**config.mk**
```make
export PLATFORM = asap7
export DESIGN_NAME = prog_loader
export DESIGN_NICKNAME = d
export VERILOG_FILES = /design/src/rtl/prog_loader.sv
export SDC_FILE = /design/constraint.sdc
export NUM_CORES = 1
export LEC_CHECK = 0
export BUFFER_PORTS_ARGS = -buffer_cell BUFx4_ASAP7_75t_R
export CELL_PAD_IN_SITES_DETAIL_PLACEMENT = 0
export CELL_PAD_IN_SITES_GLOBAL_PLACEMENT = 2
export CORE_MARGIN = 2
export CORE_UTILIZATION = 38
export CORNER = BC
export DETAILED_ROUTE_END_ITERATION = 16
export HOLD_SLACK_MARGIN = 5.0
export MAX_ROUTING_LAYER = M5
export PLACE_DENSITY = 0.82
export SETUP_SLACK_MARGIN = 20.0
export SYNTH_ARGS = -nofsm -noshare
export SYNTH_HDL_FRONTEND = slang
export SYNTH_SLANG_ARGS = --single-unit
```
**constraint.sdc**
```tcl
# times in ps, capacitances in fF
create_clock -name i_clk -period 290 [get_ports i_clk]
set_clock_uncertainty 5 [all_clocks]
set_input_delay 43.5 -clock i_clk [delete_from_list [all_inputs] [get_ports i_clk]]
set_output_delay 43.5 -clock i_clk [all_outputs]
set_load 5 [all_outputs]
```
**src/rtl/prog_loader.sv**
```systemverilog
// Boot loader: parses A5/LEN/words/CSUM frames into I-ROM writes.
// Ports: i_byte/i_valid/o_ready stream in; o_we/o_waddr/o_wdata out; o_cpu_run/o_err status.
module prog_loader #(
  parameter logic [31:0] BASE      = 32'd0,
  parameter logic [15:0] MAX_WORDS = 16'd256
) (
  input  logic        i_clk,
  input  logic        i_rst,
  input  logic [7:0]  i_byte,
  input  logic        i_valid,
  output logic        o_ready,
  output logic        o_we,
  output logic [31:0] o_waddr,
  output logic [15:0] o_wdata,
  output logic        o_cpu_run,
  output logic        o_err
);

  typedef enum logic [2:0] {
    S_IDLE,
    S_LEN_LO,
    S_LEN_HI,
    S_DATA_LO,
    S_DATA_HI,
    S_CSUM,
    S_DONE,
    S_ERR
  } state_t;

  localparam logic [7:0] MAGIC = 8'hA5;

  state_t      state_q;
  logic        rdy_q;
  logic [7:0]  len_lo_q;
  logic [15:0] len_q;
  logic [15:0] cnt_q;
  logic [31:0] addr_q;
  logic [7:0]  lo_q;
  logic [7:0]  csum_q;
  logic        we_q;
  logic [31:0] waddr_q;
  logic [15:0] wdata_q;
  logic        run_q;
  logic        err_q;

  logic        xfer;
  logic [15:0] len_d;
  logic [15:0] cnt_d;
  logic [7:0]  csum_d;

  assign xfer   = i_valid && rdy_q;
  assign len_d  = {i_byte, len_lo_q};
  assign cnt_d  = cnt_q + 16'd1;
  assign csum_d = csum_q ^ i_byte;

  always_ff @(posedge i_clk or negedge i_rst) begin
    if (!i_rst) begin
      state_q  <= S_IDLE;
      rdy_q    <= 1'b0;
      len_lo_q <= '0;
      len_q    <= '0;
      cnt_q    <= '0;
      addr_q   <= '0;
      lo_q     <= '0;
      csum_q   <= '0;
      we_q     <= 1'b0;
      waddr_q  <= '0;
      wdata_q  <= '0;
      run_q    <= 1'b0;
      err_q    <= 1'b0;
    end else begin
      rdy_q <= 1'b1;
      // write strobe is a single-cycle pulse
      we_q  <= 1'b0;
      if (xfer) begin
        unique case (state_q)
          S_IDLE, S_DONE, S_ERR: begin
            if (i_byte == MAGIC) begin
              state_q <= S_LEN_LO;
              csum_q  <= '0;
              run_q   <= 1'b0;
              err_q   <= 1'b0;
            end
          end
          S_LEN_LO: begin
            len_lo_q <= i_byte;
            csum_q   <= csum_d;
            state_q  <= S_LEN_HI;
          end
          S_LEN_HI: begin
            len_q  <= len_d;
            csum_q <= csum_d;
            cnt_q  <= '0;
            addr_q <= BASE;
            if (len_d > MAX_WORDS) begin
              // oversize frame: rejected, processor stays held
              state_q <= S_ERR;
              err_q   <= 1'b1;
            end else if (len_d == 16'd0) begin
              state_q <= S_CSUM;
            end else begin
              state_q <= S_DATA_LO;
            end
          end
          S_DATA_LO: begin
            lo_q    <= i_byte;
            csum_q  <= csum_d;
            state_q <= S_DATA_HI;
          end
          S_DATA_HI: begin
            we_q    <= 1'b1;
            waddr_q <= addr_q;
            wdata_q <= {i_byte, lo_q};
            addr_q  <= addr_q + 32'd2;
            cnt_q   <= cnt_d;
            csum_q  <= csum_d;
            state_q <= (cnt_d == len_q) ? S_CSUM : S_DATA_LO;
          end
          S_CSUM: begin
            if (i_byte == csum_q) begin
              state_q <= S_DONE;
              run_q   <= 1'b1;
            end else begin
              state_q <= S_ERR;
              err_q   <= 1'b1;
            end
          end
          default: state_q <= S_IDLE;
        endcase
      end
    end
  end

  assign o_ready   = rdy_q;
  assign o_we      = we_q;
  assign o_waddr   = waddr_q;
  assign o_wdata   = wdata_q;
  assign o_cpu_run = run_q;
  assign o_err     = err_q;

endmodule

```
==> out/results.tsv <==
metric	value	unit
p_leak	0.0685	uW
synth_top_cell_area_share	0.496	
m2_usage	0.141	
tightestPinTransition	182	ps
fin_nets	987	
yosysMostFrequentCell	DFFASRHQNx1	
worstPathMaxFanout	5	
synthFlopType	DFFASRHQNx1	
die_height	20.8	um
design.die.area	434	um^2
reg2reg_depth	7	
synth_cell_types	34	
hpwl	1490	um
busiest_layer	M2	
final_layout_size_suffix_gt1_frac	0.321	
clkTransAtPathRegs	14	ps
async_reset_ff_frac	1.00	
cp.arrival	312	ps
fmax	3690	MHz
h-tree-depth	4	
n_fill_cell	1463	
numCtsBuffers	17	
port_buffers	61	
fin_tns_setup	0	ps
grt_pass1_vias	6488	
hold_viol_final	0	
finalPower	3550	uW
clock-sinks	141	
synth-seq-cells	141	
synthCells	742	
avgSynthCellArea	0.145	um^2
vias_per_cell	6.51	
ioPinCount	63	
syn_area	108	um^2
cp-end-kind	register	
yosysSeqAreaShare	0.496	
core-area	276	um^2
slew-limit-headroom	0.431	
power.density	27200	mW/mm^2
use_m3	0.116	
clk_latency	63	ps
cts_tree	built	
wire_per_inst	1.89	um
synth_common_cells	141 x DFFASRHQNx1, 98 x INVx1, 82 x NAND2x1	
rsz0062_at_grt	yes	
synth_area_leaders	DFFASRHQNx1 50%, OA21x2 7.6%, NAND2x1 6.7%	
grt_overflow	0	
dr.first_iter.drc_count	181	
finalCritPeriodShare	0.935	
grt_pass1_wl	3350	um
area_growth	21.4	%
maxCapViolCount	0	
hold_path_class	primary input to asynchronous set/reset pin	
required	331	ps
drc_errors	0	
drv_slew	0	
clockRootBuffer	BUFx4	
start_util	0.390	
peakVddDrop	6060	uV
use_m4	0.0180	
min_period	271	ps
grt_max_degree	82	
grt_use_total	0.0774	
cts.path.max_buffers	2	
die-width	20.8	um
detail-route-antenna-nets	0	
rows	61	
antenna_cells	0	
yosysTopAreaCell	DFFASRHQNx1	
critical_path_class	register to register	
wl	2110	um
cp-start-kind	register	
routabilityCongestion	0.560	
firstDrtPassIters	3	
setup_violations	0	
via_count	7233	
yosysWarnings	1	
status	finished clean	
registers in the layout (all words and copies together) (netlist names):
name and count:
len_q 16, state_q 3, addr_q 31, len_lo_q 8, o_wdata 16, o_cpu_run 1
o_err 1, o_ready 1, cnt_q 16, o_we 1, o_waddr 31, csum_q 8
lo_q 8
layout by cell type (no fill, tap or decap), drive strengths merged:
cell | netlist | layout
OA22 | 1 | 1
AND2 | 23 | 23
OA222 | 1 | 1
OA21 | 80 | 80
OR3 | 28 | 28
OA211 | 9 | 9
AO32 | 6 | 6
CKINVDC | 0 | 2
NOR3 | 2 | 2
AND3 | 21 | 21
INV | 98 | 109
XOR2 | 19 | 19
OR2 | 13 | 13
AOI22 | 1 | 1
MAJ | 1 | 1
AND4 | 4 | 4
DFFASRHQN | 141 | 141
OR5 | 11 | 11
AOI21 | 13 | 13
OR4 | 15 | 15
OAI21 | 18 | 18
AND5 | 4 | 4
OAI22 | 12 | 12
NOR2 | 17 | 17
NAND2 | 82 | 82
AO22 | 1 | 1
TIELO | 1 | 1
XNOR2 | 12 | 12
AO21 | 57 | 57
BUF | 50 | 143
TIEHI | 1 | 142
layout make-up:
type | count | area (um^2) | area share
clock buffer | 19 | 3.62 | 0.0277
clock inverter | 13 | 1.68 | 0.0128
inverter | 98 | 4.30 | 0.0329
multi-input combinational | 451 | 46.1 | 0.353
sequential | 141 | 53.5 | 0.409
tap | 122 | 3.56 | 0.0272
tie | 143 | 6.25 | 0.0478
timing repair buffer | 124 | 11.8 | 0.0899
final timing paths:
check	endpoint	slack, ps	start
min in group i_clk	o_wdata[11]	13	i_byte[3]
max reg2reg	state_q[2]	19	cnt_q[4]
max in group asynchronous	lo_q[3]	200	i_rst
min	o_waddr[29]	8	i_rst
max	state_q[2]	19	cnt_q[4]
min reg2reg	o_cpu_run	34	o_cpu_run
report_power, final:
part / internal [uW] / switching (uW)
clock network: 377 / 333
logic: 812 / 743
registers: 1070 / 216
total: 2260 / 1290
metrics by stage:
| stage | cell area (um^2) | utilization | setup WS, ps | hold WS, ps | instances |
|---|---|---|---|---|---|
| floorplan | 114 | - | 8.37 | 21.6 | 883 |
| global placement | 124 | 0.449 | 17.8 | 33.5 | 1059 |
| detailed placement | 124 | 0.449 | 16.5 | 34.4 | 1059 |
| CTS | 130 | 0.473 | 17.8 | 6.03 | 1108 |
| global route | 131 | 0.474 | 11.7 | 5.32 | 1111 |
| finish | 131 | 0.474 | 18.9 | 7.66 | 1111 |
metal layers:
layer | wire length [um] | up-vias
M3 | 1020 | 277
M6 | 0 | 0
M2 | 893 | 4129
M7 | 0 | -
M5 | 42 | 0
M1 | - | 2783
M4 | 148 | 44
cell families (layout without fill, tap and decap cells):
| logic type | Yosys count | in the layout | share of synthesized area |
|---|---|---|---|
| flip-flops | 141 | 141 | 0.496 |
| buffers and inverters | 148 | 254 | 0.0745 |
| adder cells (fa/ha/maj) | 1 | 1 | 0.00122 |
| other | 2 | 143 | 0.000813 |
| AND/OR/NAND/NOR | 220 | 220 | 0.187 |
| AO/OA/AOI/OAI | 199 | 199 | 0.194 |
| XOR/XNOR | 31 | 31 | 0.0463 |
critical path, cell delays in order (launching register included):
cell and delay [ps]:
DFFASRHQNx1 43, OR5x1 40, OR5x1 40, OR5x1 39, XNOR2x1 18, OR5x1 27, OR4x1 30, OAI21x1 11
repair_timing:
action                                  CTS  global route
pin swaps                                 8             8
endpoints found under the hold margin    45             0
endpoints found under the setup margin    3             3
setup buffers                             6             3
hold buffers                             11             0
resized for setup                         0             0
No activity file was read; power rests on OpenSTA's default activity.
